==> config.mk <==
export PLATFORM = ihp-sg13g2
export DESIGN_NAME = fwd_hazard_tracker
export DESIGN_NICKNAME = d
export VERILOG_FILES = /design/src/rtl/fwd_hazard_tracker.sv
export SDC_FILE = /design/constraint.sdc
export NUM_CORES = 1
export LEC_CHECK = 0
export BUFFER_PORTS_ARGS = -buffer_cell sg13g2_buf_2
export CORE_UTILIZATION = 55
export CTS_BUF_LIST = sg13g2_buf_2
export DETAILED_ROUTE_END_ITERATION = 7
export PLACE_DENSITY = 0.84
export SYNTH_ARGS = -nofsm -noshare
export SYNTH_HDL_FRONTEND = slang
export SYNTH_SLANG_ARGS = --single-unit
==> constraint.sdc <==
create_clock -name clk -period 1.8 [get_ports clk]
set_clock_uncertainty 0.05 [all_clocks]
set_input_delay 0.09 -clock clk [delete_from_list [all_inputs] [get_ports clk]]
set_output_delay 0.09 -clock clk [all_outputs]
set_load 0.01 [all_outputs]
==> src/rtl/fwd_hazard_tracker.sv <==
// ---------------------------------------------------------------------------
// fwd_hazard_tracker
//   Forwarding and load-use hazard unit for the pipelined core. It keeps its
//   own shift register of in-flight instruction tags (E stage plus
//   NUM_FWD_STAGES producer stages). From that state it drives the E-stage
//   operand forward selects, the F/D stall and the D/E bubble.
//
// Ports
//   clk          : clock, rising edge
//   reset        : asynchronous reset, active-low
//   valid_d      : D-stage slot holds a real instruction
//   src_d        : D-stage source registers, operand i at [i*AW +: AW]
//   dest_d       : D-stage destination register
//   regwrite_d   : D-stage instruction writes dest_d
//   isload_d     : D-stage instruction is a load
//   flush_e      : squash the D instruction entering E
//   fwd_sel_e    : per-operand select, 0 = regfile value, k = stage k result
//   stall_fd     : hold the PC and the F/D register
//   bubble_e     : load a NOP into the D/E register
//   stall_cycles : saturating count of cycles with stall_fd = 1
// ---------------------------------------------------------------------------
module fwd_hazard_tracker #(
  parameter int NUM_SRC        = 2,
  parameter int AW             = 5,
  parameter int NUM_FWD_STAGES = 2,
  parameter int LOAD_LAT       = 2,
  parameter int SEL_W          = $clog2(NUM_FWD_STAGES + 1),
  parameter int CNT_W          = 32
) (
  input  logic                     clk,
  input  logic                     reset,
  input  logic                     valid_d,
  input  logic [NUM_SRC*AW-1:0]    src_d,
  input  logic [AW-1:0]            dest_d,
  input  logic                     regwrite_d,
  input  logic                     isload_d,
  input  logic                     flush_e,
  output logic [NUM_SRC*SEL_W-1:0] fwd_sel_e,
  output logic                     stall_fd,
  output logic                     bubble_e,
  output logic [CNT_W-1:0]         stall_cycles
);

  localparam int NS = NUM_FWD_STAGES;
  // A load's isload flag is only inspected while it can still cause a stall
  // (entries 0..LOAD_LAT-2), so it is only carried that far.
  localparam int LD_TOP = (LOAD_LAT >= 2) ? LOAD_LAT - 2 : 0;

  // Entry 0 is the E stage, entry k is producer stage k.
  logic [NS:0]     valid_q;
  logic [NS:0]     rw_q;
  logic [AW-1:0]   dest_q [NS+1];
  logic [LD_TOP:0] ld_q;
  logic [AW-1:0]   esrc_q [NUM_SRC];
  logic [CNT_W-1:0] cnt_q, cnt_d;
  logic             e_valid_d;

  logic [NUM_SRC-1:0] hz_vec;

  for (genvar gi = 0; gi < NUM_SRC; gi++) begin : g_src
    logic [AW-1:0]    d_src;
    logic             hz;
    logic [SEL_W-1:0] sel;

    assign d_src = src_d[gi*AW +: AW];

    always_comb begin
      // Load-use: a load not yet at its data stage blocks a D consumer.
      hz = 1'b0;
      for (int p = 0; p < LOAD_LAT - 1; p++) begin
        if (valid_q[p] && ld_q[p] && rw_q[p] &&
            (dest_q[p] == d_src) && (d_src != '0)) begin
          hz = 1'b1;
        end
      end
      // Scan oldest to youngest so the youngest matching producer wins.
      sel = '0;
      for (int k = NS; k >= 1; k--) begin
        if (valid_q[k] && rw_q[k] &&
            (dest_q[k] == esrc_q[gi]) && (esrc_q[gi] != '0)) begin
          sel = SEL_W'(k);
        end
      end
      if (!valid_q[0]) begin
        sel = '0;
      end
    end

    assign hz_vec[gi]                     = hz;
    assign fwd_sel_e[gi*SEL_W +: SEL_W]   = sel;
  end

  // A flushed instruction never needs to wait, so flush masks the stall.
  assign stall_fd  = reset & valid_d & ~flush_e & (|hz_vec);
  assign bubble_e  = reset & (stall_fd | flush_e);
  assign e_valid_d = valid_d & ~stall_fd & ~flush_e;
  assign cnt_d     = (stall_fd && (cnt_q != '1)) ? cnt_q + 1'b1 : cnt_q;
  assign stall_cycles = cnt_q;

  always_ff @(posedge clk or negedge reset) begin
    if (!reset) begin
      valid_q <= '0;
      rw_q    <= '0;
      ld_q    <= '0;
      for (int k = 0; k <= NS; k++) dest_q[k] <= '0;
      for (int i = 0; i < NUM_SRC; i++) esrc_q[i] <= '0;
      cnt_q   <= '0;
    end else begin
      valid_q[0] <= e_valid_d;
      rw_q[0]    <= regwrite_d;
      dest_q[0]  <= dest_d;
      ld_q[0]    <= isload_d;
      for (int i = 0; i < NUM_SRC; i++) esrc_q[i] <= src_d[i*AW +: AW];
      // Downstream of E the pipeline never stalls: shift every clock.
      for (int k = 1; k <= NS; k++) begin
        valid_q[k] <= valid_q[k-1];
        rw_q[k]    <= rw_q[k-1];
        dest_q[k]  <= dest_q[k-1];
      end
      for (int k = 1; k <= LD_TOP; k++) ld_q[k] <= ld_q[k-1];
      cnt_q <= cnt_d;
    end
  end

endmodule
# Word level (Yosys, flattened, before mapping)
# Index checks and enable logic that the tools add are counted.
dict set report op_classes {
  mux 8
  reduce_logical 22
  addsub 1
  bitwise_logic 9
  eq_ne 7
}
# operator count
set op_table {}
lappend op_table {{32-bit by 1-bit adder with 32-bit output (second input constant)} 1}
lappend op_table {{32-bit != test (second input constant)} 1}
lappend op_table {{5-bit == test} 6}
lappend op_table {{5-bit nonzero test} 4}
lappend op_table {{1-bit logical AND} 17}
lappend op_table {{2-bit 2-to-1 mux} 6}
lappend op_table {{1-bit AND} 6}
lappend op_table {{1-bit 2-to-1 mux} 2}
lappend op_table {{1-bit NOT} 2}
lappend op_table {{2-bit OR reduction} 1}
lappend op_table {{1-bit OR} 1}
dict set report word_totals {
  in_bits 21
  register_bits 64
}

# Longest topological paths before layout
# Gate-level depths: netlist (run 1).
dict set report depth {
  word_depth 10
  depth_mapped 8
  ltp_nobuf 7
}

# Least setup slack after synthesis (run 1)
# OpenSTA, ideal clock, no wires.
dict set report synth_path {
  kind {register to register}
  start {register cnt_q[6], in the netlist stall_cycles[6]}
  end {register cnt_q[26], in the netlist stall_cycles[26]}
  path_buffers 2
  synth_period_minus_slack_ns 1.528
  stages_incl_launch_ff 9
  slack_ns 0.272
  setup_ns 0.128
  required_ns 1.622
  arrival_time_ns 1.350
  path_cell_list {dfrbpq_1 and4_1 and4_1 buf_8 nand3_1 or4_1 buf_4 nor3_1 xnor2_1}
}
dict set report synth_via {
  elab_chain_len 2
}
# item line_no
set synth_rtl {}
lappend synth_rtl {{start, declared} 55} ;# logic [CNT_W-1:0] cnt_q, cnt_d;
lappend synth_rtl {{start signal, assigned} 121} ;# cnt_q <= cnt_d;
lappend synth_rtl {{branches (longest 2 deep; another with 32-bit by 1-bit adder with 32-bit output)} n/a}
# Several ways; the timed one is not identified.
# A chain may end at the register's enable or synchronous reset.

# Worst setup path in the final report (run 1)
dict set report layout_path {
  start {register dest_q[13] (netlist name)}
  end {output port bubble_e}
}
dict set report layout_via {
  elab_chain_len 8
}
# item line_no
set layout_rtl {}
lappend layout_rtl {{start, declared} 52} ;# logic [AW-1:0] dest_q [NS+1];
lappend layout_rtl {{start signal, assigned by index} 118} ;# dest_q[k] <= dest_q[k-1];
lappend layout_rtl {{5-bit == test} 72} ;# (dest_q[p] == d_src) && (d_src != '0)) begin
lappend layout_rtl {{1-bit logical AND} 71} ;# if (valid_q[p] && ld_q[p] && rw_q[p] &&
lappend layout_rtl {{1-bit logical AND} 72}
lappend layout_rtl {{1-bit 2-to-1 mux} 71}
lappend layout_rtl {{2-bit OR reduction *} 94} ;# assign stall_fd = reset & valid_d & ~flush_e & (|hz_vec);
lappend layout_rtl {{1-bit AND *} 94}
lappend layout_rtl {{1-bit OR *} 95} ;# assign bubble_e = reset & (stall_fd | flush_e);
lappend layout_rtl {{1-bit AND *} 95}
lappend layout_rtl {{end, declared} 40} ;# output logic bubble_e,
# Every way passes the cells marked *; elsewhere a longest branch is shown, timed or not.

==> results.md, run 1 <==
* Slack of the worst reg-to-reg path at 0.14 ns
* Synth cell types at 28
* Simple-Gate Fraction of Synth Area at 0.193
* Crit-path max cell delay at 0.23 ns
* Slew @ Worst Pin at 0.226 ns
* Data arrival time of the critical path at 1.53 ns
* Drt pass-1 iters at 4
* R2r worst-path depth at 8
* TAP cells at 0
* FF+latch count, synth at 64
* Vias in the first global route at 2,216
* Gr ovfl total at 0
* CP Capture Type: output pin
* Die Area at 17,300 um^2
* Leak at 215 nW
* Commonest cells after routing, fill and taps aside: 77 x buf_2, 64 x dfrbpq_1, 32 x xnor2_1, 25 x xor2_1
* Clk root buf: buf_2
* CP dominant cell by count: buf_2
* CP Class: flip-flop to output pin
* Initial core utilization at 0.566
* HPWL Detailed at 7090 um
* Synth Net Count at 258
* Reg2Reg Launch Point: stall_cycles[11]
* Vias per inst at 5.95
* Post-route ant nets at 0
* Final hold violations at 0
* Final Hold Slack at 0.0250 ns
* Hold Path Cell Cnt at 4
* Row cnt at 25
* GPL Wtd Cong at 0.528
* Fin crit share at 0.925
* Sequential-to-total area share from yosys stat at 0.611
* Worst hold path class: primary input to flip-flop
* Metal4 wire length at 278 um
* Syn. warnings at 1
* Wirelength per Cell at 26.6 um
* CTS clock-pin slew for the worst setup and hold paths at 0.05 ns
* CP max-delay cell: dfrbpq_1
* H-tree depth at 4
* Die width at 132 um
* Fin Setup TNS at 0 ns
* Area fraction in compound gates after synthesis at 0.0124
* Max-fanout violation count at 1
* Top Metal Used: Metal4
* Worst hold endpoint: valid_q[0]
* P&R area growth vs syn at 21.9%
* First-pass GRT wire length at 14,100 um
* CTS tree: built
* Worst setup margin at 0.135 ns
* Core ar. at 9070 um^2
* IO Pins at 59
* CTS max path bufs at 2
* Crit path launch type: flip-flop
* Final setup violation count at 0
* Max Fanout on Critical Path at 7
* XOR/XNOR share of the synthesized area at 0.161
* Worst skew pair latency at 0.32 ns
* Power after layout at 2.52 mW
* WL Metal3 at 3550 um
* Share of cells above drive strength 1 at 0.248
* Slew margin rel. at 0.910
* Post-Synthesis Cells at 237
* N_diodes at 0
* Multiplexer share of the synthesized area at 0.00354
* Largest family of logic cells by synthesized area: simple AND/OR/NAND/NOR gates
* Synthesized area at 5130 um^2
* Tmin final at 1.67 ns
* Die height at 132 um
* Total CTS buffers at 17
* Total number of vias at 2,065
* Fmax at 601 MHz
* Routed Metal2 length at 5390 um
* Most common cell after layout, fill and taps aside: buf_2
* Buffers added on ports at 58
* Worst vdd ir at 2.75 mV
* Syn avg cell area at 21.7 um^2
* Largest net degree at the start of global routing at 17
* RR Endpoint: stall_cycles[15]
* Clk sinks at 64
* Wirelength, routed at 9220 um
* Cell Pwr Density at 402 nW/um^2
* Nets at 370
* DP Worst Slack at 0.225 ns
* GRT Resource Usage Total at 0.0754
* Worst path cell trace: xor2_1, nor4_2, a22oi_1, or2_1, inv_2, buf_2, a21o_1, buf_2
* DR iter-0 viols at 102
* Max-cap violations at 0
* Initial antenna violation count at 0
* HP Start: reset
* Failing checks: max-fanout violations
* Req. time, crit path at 1.66 ns
* Max Transition Viols Final at 0
* Drt drc at 0
* Status: complete, but fails checks
==> metrics by stage <==
stage,area [um^2],utilization,instances
floorplan,5130,-,237
global placement,5730,0.632,308
detailed placement,5730,0.632,308
CTS,6200,0.683,344
global route,6250,0.689,347
finish,6250,0.689,347
==> where the power goes <==
part | switching, mW | internal, mW
clock | 0.286 | 0.182
combinational | 0.0514 | 0.0638
sequential | 0.0207 | 1.91
==> cells by family (layout without fill, tap and decap cells) <==
family	count (synthesis)	count (layout)
AND/OR/NAND/NOR	97	97
AO/OA/AOI/OAI	6	6
XOR/XNOR	57	57
buffers and inverters	12	122
multiplexers	1	1
flip-flops	64	64
==> worst max-delay path: cells and delay by family, from the launching register on <==
family | cells | cell delay, ns
compound gates | 2 | 0.22
buf+inv | 3 | 0.31
xor+xnor | 1 | 0.13
simple gates | 2 | 0.32
flops | 1 | 0.23
==> sequential cells by signal, summed over array words and instances, names as in the netlist <==
name / cells
stall_cycles: 32
dest_q: 15
esrc_q: 10
rw_q: 3
valid_q: 3
ld_q: 1
==> repair_timing <==
item,in CTS,in global routing
resized for setup,0,4
endpoints found under the setup margin,0,3
hold endpoints to repair,18,0
setup buffers,0,3
hold buffers,19,0
==> how the worst max path moves through the flow <==
| stage | startpoint | to | slack [ns] | depth (start not counted) |
|---|---|---|---|---|
| after floorplan | stall_cycles[6] | stall_cycles[26] | 0.27 | 8 |
| after global placement | stall_cycles[12] | stall_cycles[15] | 0.27 | 8 |
| after detailed placement | dest_q[13] | stall_cycles[17] | 0.22 | 8 |
| after CTS | src_d[8] | bubble_e | 0.02 | 10 |
| after global routing | dest_q[13] | bubble_e | -0.007 | 8 |
| final | dest_q[13] | bubble_e | 0.13 | 8 |
==> cells in the mapped netlist <==
cell type  instances  area [um^2]
a21o_1             2         25.4
a21oi_1            1         9.07
a22oi_1            1         10.8
and2_1             4         36.3
and3_1             3         38.1
and4_1             7          102
buf_1              3         21.8
buf_4              1         14.5
buf_8              1         23.6
dfrbpq_1          64         3140
inv_1              7         38.1
mux2_1             1         18.1
nand2_1           11         79.8
nand2b_1           3         27.2
nand3_1           11         99.8
nand4_1           14          152
nor2_1             8         58.1
nor2b_1            2         18.1
nor2b_2            1         12.7
nor3_1            10         90.7
nor3_2             3         49.0
nor4_1            14          152
nor4_2             1         21.8
o21ai_1            2         18.1
or2_1              4         36.3
or4_1              1         14.5
xnor2_1           32          464
xor2_1            25          363
==> layer usage <==
layer | track usage | vias to the layer above
Metal2 | 0.216 | 918
Metal3 | 0.0992 | 54
Metal4 | 0.00273 | 0
Metal5 | 0 | -
Metal1 | - | 1093
==> layout make-up <==
type | count | area, um^2
sequential | 64 | 3140
clock buffer | 17 | 154
fill | 414 | 2820
timing repair buffer | 98 | 992
multi-input combinational | 161 | 1930
inverter | 7 | 39.9
(Power assumes the default switching activity.)
==> inputs of run 2 (changes only) <==
--- a/config.mk
+++ b/config.mk
@@ -7,4 +7,5 @@
 export LEC_CHECK = 0
 export BUFFER_PORTS_ARGS = -buffer_cell sg13g2_buf_2
+export CORE_MARGIN = 20
 export CORE_UTILIZATION = 55
 export CTS_BUF_LIST = sg13g2_buf_2
==> constraint.sdc (replaced) <==
create_clock -name clk -period 1.8 [get_ports clk]
set_clock_uncertainty 0.05 [all_clocks]
set_input_delay 0.18 -clock clk [delete_from_list [all_inputs] [get_ports clk]]
set_output_delay 0.18 -clock clk [all_outputs]
set_load 0.01 [all_outputs]
==> run 2 against run 1 <==
- the run still ends with max-fanout violations unresolved
- sequential share of layout area grew 0.058 points
- total power shrank 0.14%
- routed wire length grew 1.6%
- worst hold slack gained 0.027 ns
- critical path depth grew 3
- largest power group unchanged
==> results.md, run 2 (synthesis results as in run 1) <==
* Vias per inst at 6.04
* Leak at 196 nW
* Post-route cell area at 6250 um^2
* Largest register FFs at 32
* Core ar. at 8710 um^2
* Total CTS buffers at 17
* Slack of the worst reg-to-reg path at 0.09 ns
* Vias in the first global route at 2,093
* CTS max path bufs at 2
* Final setup violation count at 0
* Largest net degree at the start of global routing at 17
* Clk sinks at 64
* RR Endpoint: stall_cycles[25]
* Crit path launch type: primary input
* Status: complete, but fails checks
* IO Pins at 59
* Initial core utilization at 0.589
* Max-cap violations at 0
* Max Transition Viols Final at 0
* H-tree depth at 4
* Cell Pwr Density at 402 nW/um^2
* Die width at 137 um
* Drt drc at 0
* Gr ovfl total at 0
* Worst hold endpoint: valid_q[0]
* Worst path cell trace: dlygate4sd3_1, buf_2, xor2_1, nor4_2, a22oi_1, buf_1, buf_1, or4_1, buf_1, nor3_2, xor2_1
* Final hold violations at 0
* Wirelength per Cell at 27.1 um
* Final Non-Filler Cells at 345
* HP Start: flush_e
* R2r worst-path depth at 9
* Slew margin rel. at 0.899
* Wirelength, routed at 9360 um
* Tmin final at 1.76 ns
* CP Class: primary input to flip-flop
* Crit-path max cell delay at 0.36 ns
* Clk root buf: buf_2
* Failing checks: max-fanout violations
* HPWL Detailed at 6650 um
* GPL Wtd Cong at 0.515
* DR iter-0 viols at 126
* Power after layout at 2.51 mW
* Commonest cells after routing, fill and taps aside: 75 x buf_2, 63 x dfrbpq_1, 32 x xnor2_1, 25 x xor2_1, 19 x buf_1
* Cells after DPL at 306
* Worst hold path class: primary input to flip-flop
* CTS clock-pin slew for the worst setup and hold paths at 0.05 ns
* Max-fanout violation count at 1
* CP max-delay cell: dlygate4sd3_1
* Row cnt at 24
* Top delay family on crit path: buffers and inverters
* Buffers added on ports at 58
* Initial antenna violation count at 0
* TAP cells at 0
* CTS tree: built
* Total number of vias at 2,085
* Max Fanout on Critical Path at 7
* Worst skew pair latency at 0.31 ns
* Die height at 137 um
* Most common cell after layout, fill and taps aside: buf_2
* N_diodes at 0
* Fin crit share at 0.979
* P&R area growth vs syn at 21.8%
* Req. time, crit path at 1.93 ns
* Crit path launch: src_d[7]
* Reg2Reg Launch Point: dest_q[11]
* Share of cells above drive strength 1 at 0.252
* Fin util at 0.718
* First-pass GRT wire length at 13,800 um
* CP Capture Type: flip-flop
* CP dominant cell by count: buf_1
* Post-route ant nets at 0
* Fmax at 568 MHz
* Slew @ Worst Pin at 0.254 ns
* Placement Cell Area at 5720 um^2
* Worst vdd ir at 4.93 mV
* Hold Path Cell Cnt at 3
* Worst setup margin at 0.0387 ns
* Die Area at 18,700 um^2
* Nets at 368
* CP bufs+invs at 5
* GRT Resource Usage Total at 0.0698
* Drt pass-1 iters at 4
* Final Hold Slack at 0.0516 ns
* Data arrival time of the critical path at 1.89 ns
* Fin Setup TNS at 0 ns
* DP Worst Slack at 0.173 ns
run 2: worst max-delay path by stage:
stage	end	slack, ns	depth (start not counted)
CTS	bubble_e	0.002	10
finish	stall_cycles[25]	0.04	11
floorplan	stall_cycles[26]	0.27	8
global route	bubble_e	-0.03	8
global placement	stall_cycles[23]	0.23	7
detailed placement	stall_cycles[2]	0.17	9
run 2: layer usage:
layer | track usage | wire length, um | vias up
Metal1 | - | - | 1094
Metal2 | 0.188 | 5390 | 930
Metal3 | 0.0994 | 3630 | 57
Metal4 | 0.00308 | 312 | 4
Metal5 | 0 | 34 | -
run 2: area by class of cell:
type,count,area [um^2]
Fill cell,373,2460
Inverter,7,43.5
Clock buffer,17,154
Sequential cell,64,3140
Timing Repair Buffer,96,982
Multi-Input combinational cell,161,1930
run 2: tightest hold or removal path, cell delays in order:
cell and delay [ns]:
buf_2 0.06, nand2b_1 0.10, nor2_1 0.05
run 2: timing repair:
action,in CTS,in global routing
resized for setup,2,6
pin swaps,2,3
endpoints found under the setup margin,2,7
setup buffers,1,3
endpoints found under the hold margin,18,0
hold buffers,18,0
run 2: where the power goes:
group          switching, mW  total, mW  internal (mW)
Combinational         0.0501      0.113         0.0630
Sequential            0.0229       1.94           1.91
Clock                  0.281      0.464          0.182
Total                  0.354       2.51           2.16
==> inputs of run 3 (changes only) <==
==> constraint.sdc (replaced) <==
create_clock -name clk -period 1.8 [get_ports clk]
set_clock_uncertainty 0.05 [all_clocks]
set_input_delay 0.36 -clock clk [delete_from_list [all_inputs] [get_ports clk]]
set_output_delay 0.36 -clock clk [all_outputs]
set_load 0.01 [all_outputs]
==> run 3 against run 2 <==
- the flow still finishes with violations (max-fanout violations)
- routed wire length shrank 6.1%
- sequential share of layout area increased by 1.6 points
- sequential cell count unchanged
- critical path depth is 1 higher
- maximum frequency rose by 3.4%
- largest power group unchanged
- non-clock buffer count is 9 lower
- utilization fell by 2.1 points
- final area is 2.9% lower
- die area is the same
- worst hold slack better by 0.035 ns
- global-route usage down 0.11 points
- combinational power down 20%
==> results.md, run 3 (synthesis results as in run 1) <==
* Cell Pwr Density at 411 nW/um^2
* TAP cells at 0
* Worst skew pair latency at 0.31 ns
* Critical Path Sink: stall_cycles[26]
* Worst vdd ir at 3.14 mV
* Max Fanout on Critical Path at 4
* Routed Metal2 length at 4900 um
* Die Area at 18,700 um^2
* Req. time, crit path at 1.93 ns
* Commonest cells after routing, fill and taps aside: 76 x buf_2, 60 x dfrbpq_1, 32 x xnor2_1, 25 x xor2_1, 25 x buf_1
* CTS tree: built
* Slew margin rel. at 0.906
* R2r worst-path depth at 12
* Vias in the first global route at 2,085
* CTS max path bufs at 2
* Die height at 137 um
* Worst hold path class: primary input to flip-flop
* WL Metal3 at 3520 um
* Status: complete, but fails checks
* Wirelength per Cell at 26.2 um
* H-tree depth at 4
* Reg2Reg Launch Point: dest_q[12]
* CP Capture Type: flip-flop
* Gr ovfl total at 0
* Hold buffer count at cts at 0
* Initial antenna violation count at 0
* Core ar. at 8710 um^2
* Failing checks: max-fanout violations
* Initial core utilization at 0.589
* Die width at 137 um
* Final hold violations at 0
* Fmax at 587 MHz
* Wirelength, routed at 8790 um
* GPL Wtd Cong at 0.522
* P&R area growth vs syn at 18.2%
* Final setup violation count at 0
* N_diodes at 0
* Clk root buf: buf_2
* Leak at 202 nW
* Total CTS buffers at 17
* Post-route ant nets at 0
* Metal4 wire length at 368 um
* Total number of vias at 2,057
* First-pass GRT wire length at 13,500 um
* Worst setup margin at 0.0961 ns
* RSZ-0062 raised after global routing: yes
* DP Worst Slack at 0.0682 ns
* CP Class: flip-flop to flip-flop
* GRT Resource Usage Total at 0.0687
* Largest register FFs at 32
* Largest net degree at the start of global routing at 17
* Crit path launch type: flip-flop
* Fin crit share at 0.947
* Slack of the worst reg-to-reg path at 0.1 ns
* Buffers added on ports at 58
* Data arrival time of the critical path at 1.84 ns
* DR iter-0 viols at 119
* Fillcell total at 388
* Multi-input logic area at 1960 um^2
* Register area at 3140 um^2
* Tmin final at 1.70 ns
* Drt pass-1 iters at 4
* Crit path launch: dest_q[12]
* Max-fanout violation count at 1
* IO Pins at 59
* Share of cells above drive strength 1 at 0.286
* Final Hold Slack at 0.0864 ns
* Max Transition Viols Final at 0
* Most common cell after layout, fill and taps aside: buf_2
* HPWL Detailed at 6920 um
* Clk sinks at 64
* RR Endpoint: stall_cycles[26]
* Row cnt at 24
* CTS clock-pin slew for the worst setup and hold paths at 0.05 ns
* Drt drc at 0
* Max-cap violations at 0
* Vias per inst at 6.12
* Slew @ Worst Pin at 0.236 ns
* Nets at 359
run 3: cell types whose count changed in the layout (fill, tap and decap cells not counted), sizes merged:
cell and change:
buf +9, dlygate4sd3 -18
run 3: critical path, stage by stage (launching register included):
cell,delay [ns]
dfrbpq_2,0.22
xor2_1,0.12
nor4_2,0.16
a22oi_1,0.12
buf_1,0.09
buf_1,0.06
buf_1,0.06
buf_1,0.06
buf_1,0.07
or4_1,0.24
buf_4,0.10
nor3_1,0.12
xnor2_1,0.12
run 3: worst min-delay path by stage:
stage | from | endpoint | cells after the start
final | dest_d[1] | dest_q[11] | 1
after global routing | dest_d[1] | dest_q[11] | 1
after CTS | dest_d[1] | dest_q[11] | 1
after detailed placement | rw_q[0] | rw_q[1] | 0
after global placement | rw_q[0] | rw_q[1] | 0
after floorplan | valid_q[1] | valid_q[2] | 0
run 3: area by class of cell:
cell class	count	area share
Timing Repair Buffer	87	0.127
Clock buffer	17	0.0254
Inverter	7	0.00658
Multi-Input combinational cell	161	0.323
Sequential cell	64	0.518
run 3: through the flow:
stage | cells | power, mW | TNS (ns) | cell area (um^2) | util
CTS | 332 | 2.50 | 0 | 5950 | 0.683
finish | 336 | 2.49 | 0 | 6070 | 0.696
global placement | 310 | 2.04 | 0 | 5750 | 0.660
detailed placement | 310 | 2.04 | 0 | 5750 | 0.660
global route | 336 | 2.57 | -0.0640 | 6070 | 0.696
floorplan | 237 | 1.99 | 0 | 5130 | -
run 3: routing by layer:
layer	share of wire	vias up	global-route usage
Metal3	0.40	55	0.0992
Metal5	0	-	0
Metal1	-	1073	-
Metal2	0.56	929	0.186
Metal4	0.042	0	0.000256
run 3: timing repair:
| item | CTS | global route |
|---|---|---|
| pin swaps | 1 | 4 |
| setup endpoints to repair | 1 | 10 |
| setup buffers | 5 | 4 |
| resized for setup | 3 | 11 |
run 3: power by group:
group          total (mW)  switching, mW  internal (mW)
registers            1.94         0.0230           1.91
clock network       0.465          0.283          0.182
logic              0.0905         0.0469         0.0436
total                2.49          0.353           2.14
